### src/rtl/lin_buff_ctrl_pkg.sv
// Shared constants for the line-buffer sequencer and the HOG blocks downstream of it.
// The kernel prime offset and per-frame kernel count are defined once here.
package lin_buff_ctrl_pkg;

    typedef enum logic {
        IDLE = 1'b0,
        RUN  = 1'b1
    } state_e;

    // Raster index of the first kernel's bottom-right pixel, counted from the first pixel fed.
    function automatic int unsigned prime_offset(
        input int unsigned img_w,
        input int unsigned blk_w,
        input int unsigned blk_h
    );
        return (blk_h - 1) * img_w + (blk_w - 1);
    endfunction

    function automatic int unsigned valid_kernels(
        input int unsigned img_w,
        input int unsigned img_h,
        input int unsigned blk_w,
        input int unsigned blk_h
    );
        return (img_w - blk_w + 1) * (img_h - blk_h + 1);
    endfunction

endpackage

### src/rtl/lin_buff_ctrl_raster_cnt.sv
// Column/row raster position counter, wrapping modulo one frame.
// wrap flags that the current position is the last pixel of the frame.
module raster_cnt #(
    parameter int unsigned W       = 854,
    parameter int unsigned H       = 480,
    parameter int unsigned RST_COL = 0,
    parameter int unsigned RST_ROW = 0,
    localparam int unsigned CW     = $clog2(W),
    localparam int unsigned RW     = $clog2(H)
) (
    input  logic          clk,
    input  logic          rst,
    input  logic          inc,
    output logic [CW-1:0] col,
    output logic [RW-1:0] row,
    output logic          wrap
);

    logic [CW-1:0] col_q, col_d;
    logic [RW-1:0] row_q, row_d;
    logic          col_end;
    logic          row_end;

    assign col_end = (col_q == CW'(W - 1));
    assign row_end = (row_q == RW'(H - 1));

    always_comb begin
        col_d = col_q;
        row_d = row_q;
        if (inc) begin
            if (col_end) begin
                col_d = '0;
                row_d = row_end ? '0 : row_q + RW'(1);
            end else begin
                col_d = col_q + CW'(1);
            end
        end
    end

    always_ff @(posedge clk or posedge rst) begin
        if (rst) begin
            col_q <= CW'(RST_COL);
            row_q <= RW'(RST_ROW);
        end else begin
            col_q <= col_d;
            row_q <= row_d;
        end
    end

    assign col  = col_q;
    assign row  = row_q;
    assign wrap = col_end && row_end;

endmodule

### src/rtl/lin_buff_ctrl.sv
// Frame-level sequencer for lin_buff: gates pixels in from start-of-frame, tracks every
// emitted kernel's raster position, discards edge-wrapping kernels and tags the rest.
module lin_buff_ctrl
    import lin_buff_ctrl_pkg::*;
#(
    parameter int unsigned DATA_WIDTH   = 8,
    parameter int unsigned IMG_WIDTH    = 854,
    parameter int unsigned IMG_HEIGHT   = 480,
    parameter int unsigned BLOCK_WIDTH  = 3,
    parameter int unsigned BLOCK_HEIGHT = 3,
    parameter int unsigned COL_W        = $clog2(IMG_WIDTH),
    parameter int unsigned ROW_W        = $clog2(IMG_HEIGHT)
) (
    input  logic                  clk,
    input  logic                  rst,
    input  logic                  src_valid,
    output logic                  src_ready,
    input  logic [DATA_WIDTH-1:0] src_pixel,
    input  logic                  src_sof,
    output logic                  p_valid,
    input  logic                  p_ready,
    output logic [DATA_WIDTH-1:0] pixel,
    input  logic                  k_valid,
    output logic                  k_ready,
    output logic                  out_valid,
    input  logic                  out_ready,
    output logic [COL_W-1:0]      out_x,
    output logic [ROW_W-1:0]      out_y,
    output logic                  out_first,
    output logic                  out_last,
    output logic                  frame_done,
    output logic                  sof_err,
    output logic                  busy
);

    localparam int unsigned PRIME     = prime_offset(IMG_WIDTH, BLOCK_WIDTH, BLOCK_HEIGHT);
    localparam int unsigned K_RST_COL = PRIME % IMG_WIDTH;
    localparam int unsigned K_RST_ROW = (PRIME / IMG_WIDTH) % IMG_HEIGHT;

    state_e state_q, state_d;
    logic   frame_done_q, frame_done_d;
    logic   sof_err_q, sof_err_d;
    logic   busy_q, busy_d;

    logic [COL_W-1:0] pix_col, k_col;
    logic [ROW_W-1:0] pix_row, k_row;
    logic             pix_wrap_unused;
    logic             k_wrap;
    logic             pix_hs;
    logic             k_hs;
    logic             out_hs;
    logic             drop;

    // Kernel whose bottom-right sits left of or above the first full window wraps an edge.
    assign drop   = (k_col < COL_W'(BLOCK_WIDTH - 1)) || (k_row < ROW_W'(BLOCK_HEIGHT - 1));
    assign pix_hs = p_valid && p_ready;
    assign k_hs   = k_valid && k_ready;
    assign out_hs = out_valid && out_ready;
    assign pixel  = src_pixel;

    raster_cnt #(
        .W       (IMG_WIDTH),
        .H       (IMG_HEIGHT),
        .RST_COL (0),
        .RST_ROW (0)
    ) u_pix_cnt (
        .clk  (clk),
        .rst  (rst),
        .inc  (pix_hs),
        .col  (pix_col),
        .row  (pix_row),
        .wrap (pix_wrap_unused)
    );

    raster_cnt #(
        .W       (IMG_WIDTH),
        .H       (IMG_HEIGHT),
        .RST_COL (K_RST_COL),
        .RST_ROW (K_RST_ROW)
    ) u_k_cnt (
        .clk  (clk),
        .rst  (rst),
        .inc  (k_hs),
        .col  (k_col),
        .row  (k_row),
        .wrap (k_wrap)
    );

    // Handshake steering; IDLE drains lin_buff and holds the sof beat for RUN to consume.
    always_comb begin
        state_d   = state_q;
        src_ready = 1'b1;
        p_valid   = 1'b0;
        k_ready   = 1'b1;
        out_valid = 1'b0;
        case (state_q)
            IDLE: begin
                src_ready = !(src_valid && src_sof);
                if (src_valid && src_sof) begin
                    state_d = RUN;
                end
            end
            RUN: begin
                p_valid   = src_valid;
                src_ready = p_ready;
                k_ready   = drop ? 1'b1 : out_ready;
                out_valid = k_valid && !drop;
            end
            default: state_d = IDLE;
        endcase
    end

    always_comb begin
        busy_d       = (state_d == RUN);
        frame_done_d = out_hs && out_last;
        sof_err_d    = sof_err_q;
        if (pix_hs && src_sof && ((pix_col != '0) || (pix_row != '0))) begin
            sof_err_d = 1'b1;
        end
    end

    always_ff @(posedge clk or posedge rst) begin
        if (rst) begin
            state_q      <= IDLE;
            busy_q       <= 1'b0;
            frame_done_q <= 1'b0;
            sof_err_q    <= 1'b0;
        end else begin
            state_q      <= state_d;
            busy_q       <= busy_d;
            frame_done_q <= frame_done_d;
            sof_err_q    <= sof_err_d;
        end
    end

    assign out_x      = k_col - COL_W'(BLOCK_WIDTH - 1);
    assign out_y      = k_row - ROW_W'(BLOCK_HEIGHT - 1);
    assign out_first  = (out_x == '0) && (out_y == '0);
    assign out_last   = k_wrap;
    assign frame_done = frame_done_q;
    assign sof_err    = sof_err_q;
    assign busy       = busy_q;

endmodule

### config.mk
export PLATFORM = asap7
export DESIGN_NAME = lin_buff_ctrl
export DESIGN_NICKNAME = d
export VERILOG_FILES = /design/src/rtl/lin_buff_ctrl_pkg.sv /design/src/rtl/lin_buff_ctrl_raster_cnt.sv /design/src/rtl/lin_buff_ctrl.sv
export SDC_FILE = /design/constraint.sdc
export NUM_CORES = 1
export LEC_CHECK = 0
export BUFFER_PORTS_ARGS = -buffer_cell BUFx2_ASAP7_75t_R
export CAP_MARGIN = 25
export CORE_ASPECT_RATIO = 0.8
export CORE_MARGIN = 1.5
export CORE_UTILIZATION = 50
export CORNER = TC
export CTS_CLUSTER_DIAMETER = 50
export DETAILED_ROUTE_END_ITERATION = 7
export PLACE_DENSITY = 0.79
export SYNTH_ARGS = -nofsm -noshare
export SYNTH_HDL_FRONTEND = slang
export SYNTH_HIERARCHICAL = 1
export SYNTH_MINIMUM_KEEP_SIZE = 0
export SYNTH_SLANG_ARGS = --single-unit
### constraint.sdc
# times in ps, capacitances in fF
create_clock -name clk -period 410 [get_ports clk]
set_clock_uncertainty 5 [all_clocks]
set_input_delay 0 -clock clk [delete_from_list [all_inputs] [get_ports clk]]
set_output_delay 0 -clock clk [all_outputs]
set_load 2 [all_outputs]
==> impl_metrics.py, run 1 <==
metrics = {
    "worst_setup_path": {
        "crit_buf_inv": 3,
        "critical-path-max-stage-delay_ps": 68,
        "critPathMaxFanout": 3,
        "crit_family": "simple AND/OR/NAND/NOR gates",
        "worst_ep_required_time_ps": 449,
        "worst_path_arrival_time_ps": 460,
        "startpoint_type": "flop",
        "crit_top_cell": "OR5x1_ASAP7_75t_R",
        "timing.critical_path.slowest_stage_cell": "DFFASRHQNx1_ASAP7_75t_R",
        "path_class": "flop to flop",
        "crit_path_cell_trace": "INVx1 -> OR5x1 -> OR5x1 -> NAND3x1 -> OA21x2 -> INVx2 -> OR5x1 -> OR5x1 -> BUFx3 -> NOR2x1 -> AO21x2",
        "cp_endpoint_kind": "flop",
    },
    "sta": {
        "layout_min_cycle_time_ps": 420.4,
        "timing_hold_violations_final": 0,
        "timing.max_slew.rel_slack_pct": 46.95,
        "setup_viol": 5,
        "rsz0062_at_grt": "true",
        "drv_slew": 0,
        "layout_setup_ws_ps": -10.36,
        "final.period_utilization_pct": 102.5,
        "timing.fmax_ghz": 2.379,
        "hold-worst-slack_ps": 4.345,
        "slew_at_the_pin_with_the_worst_max_slew_slack_ps": 169.8,
    },
    "place": {
        "number_of_input_and_output_port_buffers_inserted": 34,
        "globalplace.congestion": 0.5842,
        "detail_placement_hpwl_um": 604.5,
    },
    "worst_hold_path": {
        "worst_hold_path_type": "input pin to flop",
    },
    "finish": {
        "final_layout_size_suffix_gt1_share_pct": 40.67,
        "fin_nets": 432,
        "num_antenna_cells": 0,
        "area_growth_syn_to_layout_pct": 30.39,
    },
    "power": {
        "post-layout-total-power_w": 0.0004151,
        "power.static_leakage_nw": 41.56,
        "power_density_mw_per_mm2": 8464,
        "max-vdd-ir-drop_mv": 3.132,
    },
    "route": {
        "vias": 2994,
        "route.antenna.remaining_nets": 0,
        "m3_length_um": 394,
        "drt_iter0_drc": 77,
        "m4_wirelength_um": 104,
        "m2_length_um": 261,
        "post_drt_via_cell_ratio": 6.316,
        "first_pass_iters": 4,
        "remaining_design_rule_violation_count": 0,
        "wl_um": 788,
        "wl_per_cell_um": 1.662,
        "highest_signal_layer_in_the_routed_design": "M5",
    },
    "die": {
        "die_h_um": 10.76,
        "die_area_um2": 136.6,
        "row_count": 28,
        "core_area_um2": 73.08,
        "die_x_um": 12.70,
        "start_util_pct": 51.48,
        "design.portCount": 51,
    },
    "grt": {
        "global_route_wire_length_before_repair_mm": 1.276,
        "globalRoute.totalOverflow": 0,
        "pin_count_of_the_biggest_net_entering_global_routing": 20,
        "first_global_vias": 2875,
        "grt_use_total_pct": 7.166,
    },
    "status": {
        "status": "finished with violations",
        "violations": "negative setup slack",
    },
    "synthesis": {
        "synthesis.instances": 281,
        "mappedNetlistArea_um2": 37.62,
        "avgSynthCellArea_um2": 0.1339,
        "yosysWarningCount": 34,
    },
    "clock_network": {
        "max_buffers_root_to_sink": 2,
        "cts_num_sinks": 41,
        "htree_levels": 2,
        "cts_root_buf": "BUFx2_ASAP7_75t_R",
        "path_clk_slew_ps": 39,
        "cts_tree": "built",
        "tritoncts.num_buffers": 5,
        "insertion_delay_ps": 55,
    },
    "flow_run": {
        "drv.max_cap_violation_count": 0,
    },
}
==> registers in the layout, summed over array words and instances, names as in the netlist <==
name	flops
u_pix_cnt/row	9
busy	1
u_pix_cnt/col	10
frame_done	1
u_k_cnt/col	10
u_k_cnt/row	9
sof_err	1
==> final timing paths <==
kind                                  endpoint  cells past startpoint      startpoint  slack (ps)
worst min register to register         sof_err                      2         sof_err          62
worst max register to register  u_k_cnt/col[9]                     11  u_k_cnt/col[5]         -10
min in group asynchronous           frame_done                      7             rst          18
max in group asynchronous       u_k_cnt/row[1]                      6             rst         275
worst max-delay path            u_k_cnt/col[9]                     11  u_k_cnt/col[5]         -10
worst min-delay path                frame_done                      5         k_valid           4
==> final cells by class <==
type	instances	area (µm²)
Clock buffer	7	0.6124
Clock inverter	1	0.07290
Fill cell	366	24.03
Inverter	57	2.581
Multi-Input combinational cell	169	18.68
Sequential cell	41	15.54
Tap cell	56	1.633
Tie cell	41	1.793
Timing Repair Buffer	102	8.136
==> routing by layer <==
metal  GRT usage, %  vias up
M5            2.379        0
M4            2.361       36
M6                0        0
M2            15.19     1589
M1                -     1169
M3            14.89      200
M7                0        -
==> tightest hold or removal path, cell delays in order <==
cell                delay [ps]
BUFx2_ASAP7_75t_R           15
BUFx2_ASAP7_75t_R           18
AND4x2_ASAP7_75t_R          17
AND3x2_ASAP7_75t_R          17
BUFx2_ASAP7_75t_R           18
==> timing repair <==
item	4_1_cts	5_1_grt
cloned	0	0
hold buffers	24	0
setup endpoints to repair	11	9
pin swaps	3	9
resized for setup	0	2
hold endpoints to repair	52	0
setup buffers	5	4
==> report_power, final <==
part / switching, W / internal (W) / total (W)
Combinational: 0.0000946 / 0.000106 / 0.000201
Clock: 0.0000381 / 0.0000240 / 0.0000620
Sequential: 0.0000255 / 0.000127 / 0.000152
Total: 0.000158 / 0.000257 / 0.000415
==> per-stage QoR <==
| step | utilization [%] | setup WS (ps) | setup TNS, ps | std cells | area (µm²) |
|---|---|---|---|---|---|
| 2_1_floorplan | - | -39.73 | -150.2 | 319 | 39.42 |
| 5_1_grt | 67.12 | -18.13 | -103.7 | 474 | 49.05 |
| 3_3_place_gp | 62.75 | -15.11 | -31.83 | 434 | 45.85 |
| 4_1_cts | 66.68 | -9.451 | -15.95 | 471 | 48.73 |
| 6_report | 67.12 | -10.36 | -30.94 | 474 | 49.05 |
| 3_5_place_dp | 62.75 | -23.66 | -72.60 | 434 | 45.85 |
==> cells in the final DEF, fill, tap and decap left out, drive strengths merged <==
cell type,count
BUF,109
INV,58
DFFASRHQN,41
TIEHI,41
XNOR2,24
AND3,17
AND2,16
OR5,14
AO21,14
OR4,13
OR3,13
NAND2,11
OAI21,10
AND4,7
OR2,6
AND5,6
NOR2,4
NAND3,3
OA21,3
OA211,2
AOI211,2
AOI22,2
XOR2,1
NOR3,1
Note: power is estimated with default switching activity, not from simulation.
==> inputs of run 2 (changes only) <==
Settings changed: CELL_PAD_IN_SITES_DETAIL_PLACEMENT set to 0, CELL_PAD_IN_SITES_GLOBAL_PLACEMENT set to 1, CORE_UTILIZATION 50 to 41, PLACE_DENSITY 0.79 to 0.82, SKIP_LAST_GASP set to 1.
==> run 2 against run 1 <==
First-iteration DRC count down 38%. Largest cell class unchanged. The flow still finishes with violations (negative setup slack). Total power up 4.2%. Maximum frequency up 1.1%.
==> impl_metrics.py, run 2 (synthesis gave the netlist of run 1 again) <==
metrics = {
    "status": {
        "status": "finished with violations",
        "violations": "negative setup slack",
    },
    "clock_network": {
        "cts_num_sinks": 41,
        "insertion_delay_ps": 56,
        "cts_tree": "built",
        "htree_levels": 2,
        "max_buffers_root_to_sink": 2,
        "tritoncts.num_buffers": 5,
        "cts_root_buf": "BUFx4_ASAP7_75t_R",
        "path_clk_slew_ps": 24,
    },
    "flow_run": {
        "drv.max_cap_violation_count": 0,
    },
    "grt": {
        "grt_use_m2_pct": 14.47,
        "first_global_vias": 2750,
        "grt.busiest_layer": "M2",
        "globalRoute.totalOverflow": 0,
        "grt_use_total_pct": 5.939,
        "grt_use_m4_pct": 1.633,
        "pin_count_of_the_biggest_net_entering_global_routing": 20,
        "groute.layer.m3.usage_pct": 11.04,
        "global_route_wire_length_before_repair_mm": 1.258,
    },
    "route": {
        "wl_um": 781,
        "m3_length_um": 356,
        "remaining_design_rule_violation_count": 0,
        "first_pass_iters": 4,
        "m2_length_um": 333,
        "m4_wirelength_um": 60,
        "drt_iter0_drc": 48,
        "route.antenna.remaining_nets": 0,
        "vias": 2960,
        "wl_per_cell_um": 1.641,
        "post_drt_via_cell_ratio": 6.218,
    },
    "place": {
        "globalplace.congestion": 0.5469,
        "number_of_input_and_output_port_buffers_inserted": 34,
        "detail_placement_hpwl_um": 588.3,
        "dp.cells": 441,
    },
    "worst_setup_path": {
        "worst_path_arrival_time_ps": 454,
        "crit_path_cell_trace": "INVx1 -> OR5x1 -> OR5x1 -> NAND3x1 -> OA21x2 -> INVx2 -> OR5x1 -> OR5x1 -> BUFx3 -> NOR2x1 -> AO21x2",
        "path_class": "flop to flop",
        "startpoint_type": "flop",
        "crit_top_cell": "OR5x1_ASAP7_75t_R",
        "critPathMaxFanout": 3,
        "critical-path-max-stage-delay_ps": 64,
        "timing.critical_path.slowest_stage_cell": "DFFASRHQNx1_ASAP7_75t_R",
        "worst_ep_required_time_ps": 448,
        "cp_endpoint_kind": "flop",
    },
    "finish": {
        "most_used_cells_in_the_layout_excluding_fill_and_tap_cells": "BUFx2_ASAP7_75t_R (57), INVx1_ASAP7_75t_R (51), DFFASRHQNx1_ASAP7_75t_R (41), TIEHIx1_ASAP7_75t_R (41), BUFx3_ASAP7_75t_R (41)",
        "num_antenna_cells": 0,
        "fillers": 494,
        "finish.cell_count_without_fillers": 476,
        "most_common_cell_after_layout_fill_and_taps_aside": "BUFx2_ASAP7_75t_R",
        "fin_nets": 428,
        "final_layout_size_suffix_gt1_share_pct": 40.10,
        "finalCoreUtilization_pct": 54.99,
        "area_growth_syn_to_layout_pct": 30.82,
    },
    "sta": {
        "rsz0062_at_grt": "true",
        "slew_at_the_pin_with_the_worst_max_slew_slack_ps": 179.5,
        "layout_min_cycle_time_ps": 415.8,
        "hold-worst-slack_ps": 4.569,
        "setup_viol": 2,
        "final.period_utilization_pct": 101.4,
        "drv_slew": 0,
        "timing_hold_violations_final": 0,
        "timing.max_slew.rel_slack_pct": 43.91,
        "layout_setup_ws_ps": -5.849,
        "timing.fmax_ghz": 2.405,
    },
    "die": {
        "core_area_um2": 89.49,
        "die_area_um2": 158.6,
        "design.portCount": 51,
        "row_count": 31,
        "die_h_um": 11.57,
        "die_x_um": 13.71,
        "start_util_pct": 42.03,
    },
    "power": {
        "power.static_leakage_nw": 41.61,
        "max-vdd-ir-drop_mv": 3.207,
        "power_density_mw_per_mm2": 8795,
    },
    "worst_hold_path": {
        "worst_hold_path_type": "input pin to async pin",
    },
}
[run 2: cell types whose count changed in the layout (fill, tap and decap cells not counted)]
cell,change
BUFx2_ASAP7_75t_R,-7
BUFx4_ASAP7_75t_R,+5
BUFx3_ASAP7_75t_R,-2
BUFx10_ASAP7_75t_R,+1
BUFx6f_ASAP7_75t_R,-1
BUFx8_ASAP7_75t_R,+1
INVx3_ASAP7_75t_R,-1
[run 2: stage by stage]
stage / area (µm²) / setup slack, ps / TNS [ps] / power (W)
4_1_cts: 49.03 / -5.873 / -6.834 / 0.0004344
3_3_place_gp: 46.12 / -15.66 / -34.87 / 0.0003416
6_report: 49.21 / -5.849 / -6.603 / 0.0004328
3_5_place_dp: 46.12 / -21.31 / -60.21 / 0.0003424
2_1_floorplan: 39.42 / -39.73 / -150.2 / 0.0002834
5_1_grt: 49.21 / -13.19 / -24.76 / 0.0004487
[run 2: metal layers]
| layer | up-vias | part of all wire, % |
|---|---|---|
| M1 | 1163 | - |
| M7 | - | 0 |
| M3 | 157 | 46 |
| M4 | 35 | 7.7 |
| M6 | 0 | 0 |
| M2 | 1605 | 43 |
| M5 | 0 | 3.7 |
[run 2: worst paths after layout]
| kind | start | to | slack (ps) | depth (start not counted) |
|---|---|---|---|---|
| worst max-delay path | u_k_cnt/col[5] | u_k_cnt/col[9] | -6 | 11 |
| worst min-delay path | rst | frame_done | 5 | 6 |
| max in group asynchronous | rst | u_k_cnt/row[1] | 289 | 5 |
| worst min register to register | sof_err | sof_err | 63 | 2 |
| min in group clk | k_valid | frame_done | 8 | 5 |
| worst max register to register | u_k_cnt/col[5] | u_k_cnt/col[9] | -6 | 11 |
[run 2: timing repair]
action                                 4_1_cts  5_1_grt
hold buffers                                23        0
setup buffers                                2        2
endpoints found under the hold margin       51        0
pin swaps                                    5        3
setup endpoints to repair                    6        6
resized for setup                            0        0
[run 2: cell type report]
cell class	instances	area [µm²]	area share [%]
Multi-Input combinational cell	169	18.68	37.96
Inverter	57	2.581	5.244
Clock buffer	8	1.064	2.163
Tap cell	62	1.808	3.674
Tie cell	41	1.793	3.644
Sequential cell	41	15.54	31.59
Timing Repair Buffer	98	7.742	15.73
[run 2: power by group]
part | total, W | internal (W) | switching, W
clock network | 0.0000860 | 0.0000485 | 0.0000376
logic | 0.000194 | 0.000102 | 0.0000923
registers | 0.000152 | 0.000127 | 0.0000250
total | 0.000433 | 0.000278 | 0.000155
[run 2: critical path, delay by kind of cell (launching register included)]
kind                   cells  cell delay, ps
AND/OR/NAND/NOR            6             234
flip-flops                 1              64
AO/OA/AOI/OAI              2              51
buffers and inverters      3              47
==> inputs of run 3 (changes only) <==
Settings changed: ABC_AREA set to 1, CORE_UTILIZATION 41 to 43, CTS_BUF_LIST set to BUFx8_ASAP7_75t_R, PLACE_DENSITY 0.82 to 0.83, SYNTH_HIERARCHICAL 1 to not set, SYNTH_MINIMUM_KEEP_SIZE 0 to not set.
==> run 3 against run 2 <==
Utilization decreased by 3.0 points. Sequential power increased by 9%. The flow now finishes without violations. Clock power decreased by 3.4%. First-iteration DRC count decreased by 6.3%. Final area increased by 8.7%. Worst setup slack improved by 74 ps.
==> impl_metrics.py, run 3 <==
metrics = {
    "place": {
        "detail_placement_hpwl_um": 669.7,
        "dp.cells": 480,
        "globalplace.congestion": 0.5211,
        "number_of_input_and_output_port_buffers_inserted": 34,
    },
    "worst_setup_path": {
        "worst_ep_required_time_ps": 436,
        "timing.critical_path.slowest_stage_cell": "DFFASRHQNx1_ASAP7_75t_R",
        "crit_top_cell": "NAND2x2_ASAP7_75t_R",
        "path_class": "flop to flop",
        "cp_endpoint_kind": "flop",
        "critPathMaxFanout": 9,
        "crit_path_cell_trace": "NAND3x2 -> NOR2x2 -> NAND2x2 -> NAND2x2 -> OAI21x1 -> BUFx3 -> AND2x2 -> AO21x1",
        "critical-path-max-stage-delay_ps": 94,
        "worst_path_arrival_time_ps": 368,
        "startpoint_type": "flop",
    },
    "clock_network": {
        "insertion_delay_ps": 49,
        "cts_num_sinks": 41,
        "tritoncts.num_buffers": 5,
        "max_buffers_root_to_sink": 2,
        "cts_resized": 0,
        "htree_levels": 2,
        "path_clk_slew_ps": 17,
        "cts_tree": "built",
        "cts_root_buf": "BUFx8_ASAP7_75t_R",
    },
    "synthesis": {
        "yosysWarningCount": 1,
        "yosysTopAreaCell": "DFFASRHQNx1_ASAP7_75t_R",
        "netlist_top_cells_area": "DFFASRHQNx1_ASAP7_75t_R (34%), XOR2x2_ASAP7_75t_R (9.7%), NAND2x1_ASAP7_75t_R (9.3%)",
        "post_synth_xor_area_fraction_pct": 11.46,
        "largest_family_of_logic_cells_by_synthesized_area": "simple AND/OR/NAND/NOR gates",
        "mappedNetlistArea_um2": 46.31,
        "async_reset_ff_share_pct": 100.0,
        "post-synth-top-count-cell": "INVx1_ASAP7_75t_R",
        "ys.flop_type": "DFFASRHQNx1_ASAP7_75t_R",
        "synth_cell_types": 30,
        "yosys.area_share.adder_pct": 0,
        "avgSynthCellArea_um2": 0.1308,
        "yosys_register_bits": 41,
        "synth_simple_gate_area_share_pct": 33.00,
        "synth_compound_area_share_pct": 12.85,
        "seq_area_frac_synth_pct": 33.56,
        "netlist_top_cells_count": "INVx1_ASAP7_75t_R (51), NAND2x1_ASAP7_75t_R (49), DFFASRHQNx1_ASAP7_75t_R (41)",
        "synthesis.instances": 354,
        "synth.top_cell.area_share_pct": 33.56,
    },
    "route": {
        "remaining_design_rule_violation_count": 0,
        "drt_iter0_drc": 45,
        "first_pass_iters": 3,
        "wl_per_cell_um": 1.696,
        "post_drt_via_cell_ratio": 6.099,
        "route.antenna.remaining_nets": 0,
        "wl_um": 860,
        "m3_length_um": 381,
        "m4_wirelength_um": 79,
        "vias": 3092,
        "m2_length_um": 370,
    },
    "die": {
        "die_x_um": 14.60,
        "row_count": 33,
        "start_util_pct": 44.97,
        "design.portCount": 51,
        "die_area_um2": 179.3,
        "core_area_um2": 103.0,
        "die_h_um": 12.28,
    },
    "finish": {
        "most_used_cells_in_the_layout_excluding_fill_and_tap_cells": "INVx1_ASAP7_75t_R (54), BUFx2_ASAP7_75t_R (53), NAND2x1_ASAP7_75t_R (49), DFFASRHQNx1_ASAP7_75t_R (41), TIEHIx1_ASAP7_75t_R (41)",
        "finish.cell_count_without_fillers": 507,
        "area_growth_syn_to_layout_pct": 15.55,
        "num_antenna_cells": 0,
        "fillers": 565,
        "sequential_cell_area_um2": 15.54,
        "most_common_cell_after_layout_fill_and_taps_aside": "INVx1_ASAP7_75t_R",
        "fin_nets": 455,
        "area_occupied_by_multi_input_gates_um2": 26.54,
        "final_layout_size_suffix_gt1_share_pct": 29.71,
        "finalCoreUtilization_pct": 51.97,
    },
    "sta": {
        "fin_tns_setup_ps": 0,
        "drv_slew": 0,
        "timing_hold_violations_final": 0,
        "timing.max_slew.rel_slack_pct": 46.47,
        "setup_viol": 0,
        "final.period_utilization_pct": 83.43,
        "timing.fmax_ghz": 2.923,
        "layout_min_cycle_time_ps": 342.1,
        "rsz0062_at_grt": "false",
        "slew_at_the_pin_with_the_worst_max_slew_slack_ps": 171.3,
    },
    "grt": {
        "global_route_wire_length_before_repair_mm": 1.430,
        "first_global_vias": 2972,
        "grt_use_total_pct": 6.083,
        "globalRoute.totalOverflow": 0,
        "pin_count_of_the_biggest_net_entering_global_routing": 24,
    },
    "worst_hold_path": {
        "worst_hold_path_type": "input pin to async pin",
    },
    "power": {
        "power_density_mw_per_mm2": 8398,
        "power.static_leakage_nw": 42.24,
        "max-vdd-ir-drop_mv": 2.461,
    },
    "flow_run": {
        "drv.max_cap_violation_count": 0,
    },
    "status": {
        "status": "complete, no violations",
    },
}
==> run 3: cell type report <==
class                      instances  area share, %
clock inverter                     3         0.2452
sequential                        41          29.05
tap                               66          3.597
inverter                          57          4.823
multi-input combinational        238          49.59
clock buffer                       5          1.635
tie                               41          3.351
timing repair buffer              56          7.711
==> run 3: through the flow <==
stage	worst slack (ps)	hold slack, ps	cell area, µm²	power [W]
2_1_floorplan	107.5	0.7037	48.06	0.0003354
3_3_place_gp	75.68	-4.959	51.12	0.0003640
5_1_grt	53.20	7.896	53.51	0.0004673
6_report	67.93	1.587	53.51	0.0004493
3_5_place_dp	70.44	-4.959	51.12	0.0003650
4_1_cts	67.68	4.885	53.51	0.0004513
==> run 3: cell families (layout without fill, tap and decap cells) <==
logic type                Yosys count  after routing
DFF                                41             41
other                               1             41
buffers and inverters              74            121
AOI/OAI and AO/OA                  55             55
and+or+nand+nor                   150            150
xor gates and xnor gates           33             33
==> run 3: layer usage <==
layer  track usage, %  part of all wire [%]  vias up
M1                  -                     -     1228
M2              14.96                    43     1675
M3              11.13                    44      148
M4              2.144                   9.2       41
M5              1.549                   3.4        0
M6                  0                     0        0
M7                  0                     0        -
==> run 3: report_power, final <==
| group | switching, W | internal, W | leakage, nW | total (W) |
|---|---|---|---|---|
| combinational | 0.000104 | 0.0000965 | 34.2 | 0.000201 |
| clock | 0.0000402 | 0.0000429 | 1.27 | 0.0000831 |
| sequential | 0.0000398 | 0.000126 | 6.76 | 0.000165 |
| total | 0.000184 | 0.000265 | 42.2 | 0.000449 |
==> run 3: critical path: cells and delay by family, from the launching register on <==
kind | cells | cell delay, ps
buffers and inverters | 1 | 42
flip-flops | 1 | 94
AND/OR/NAND/NOR | 5 | 120
AO/OA/AOI/OAI | 2 | 59
==> run 3: worst paths after layout <==
path / startpoint / to / slack [ps] / depth (start not counted)
hold reg to reg: sof_err / sof_err / 50 / 1
setup reg to reg: u_k_cnt.col[1] / u_k_cnt.col[7] / 68 / 8
min in group clk: k_valid / u_k_cnt.col[0] / 7 / 4
setup / recovery: u_k_cnt.col[1] / u_k_cnt.col[7] / 68 / 8
max in group asynchronous: rst / u_k_cnt.col[6] / 288 / 4
hold / removal: rst / u_k_cnt.row[3] / 2 / 3
==> run 3: what timing repair did <==
item,in CTS,in global routing
endpoints found under the hold margin,29,0
setup buffers,0,0
hold buffers,19,0
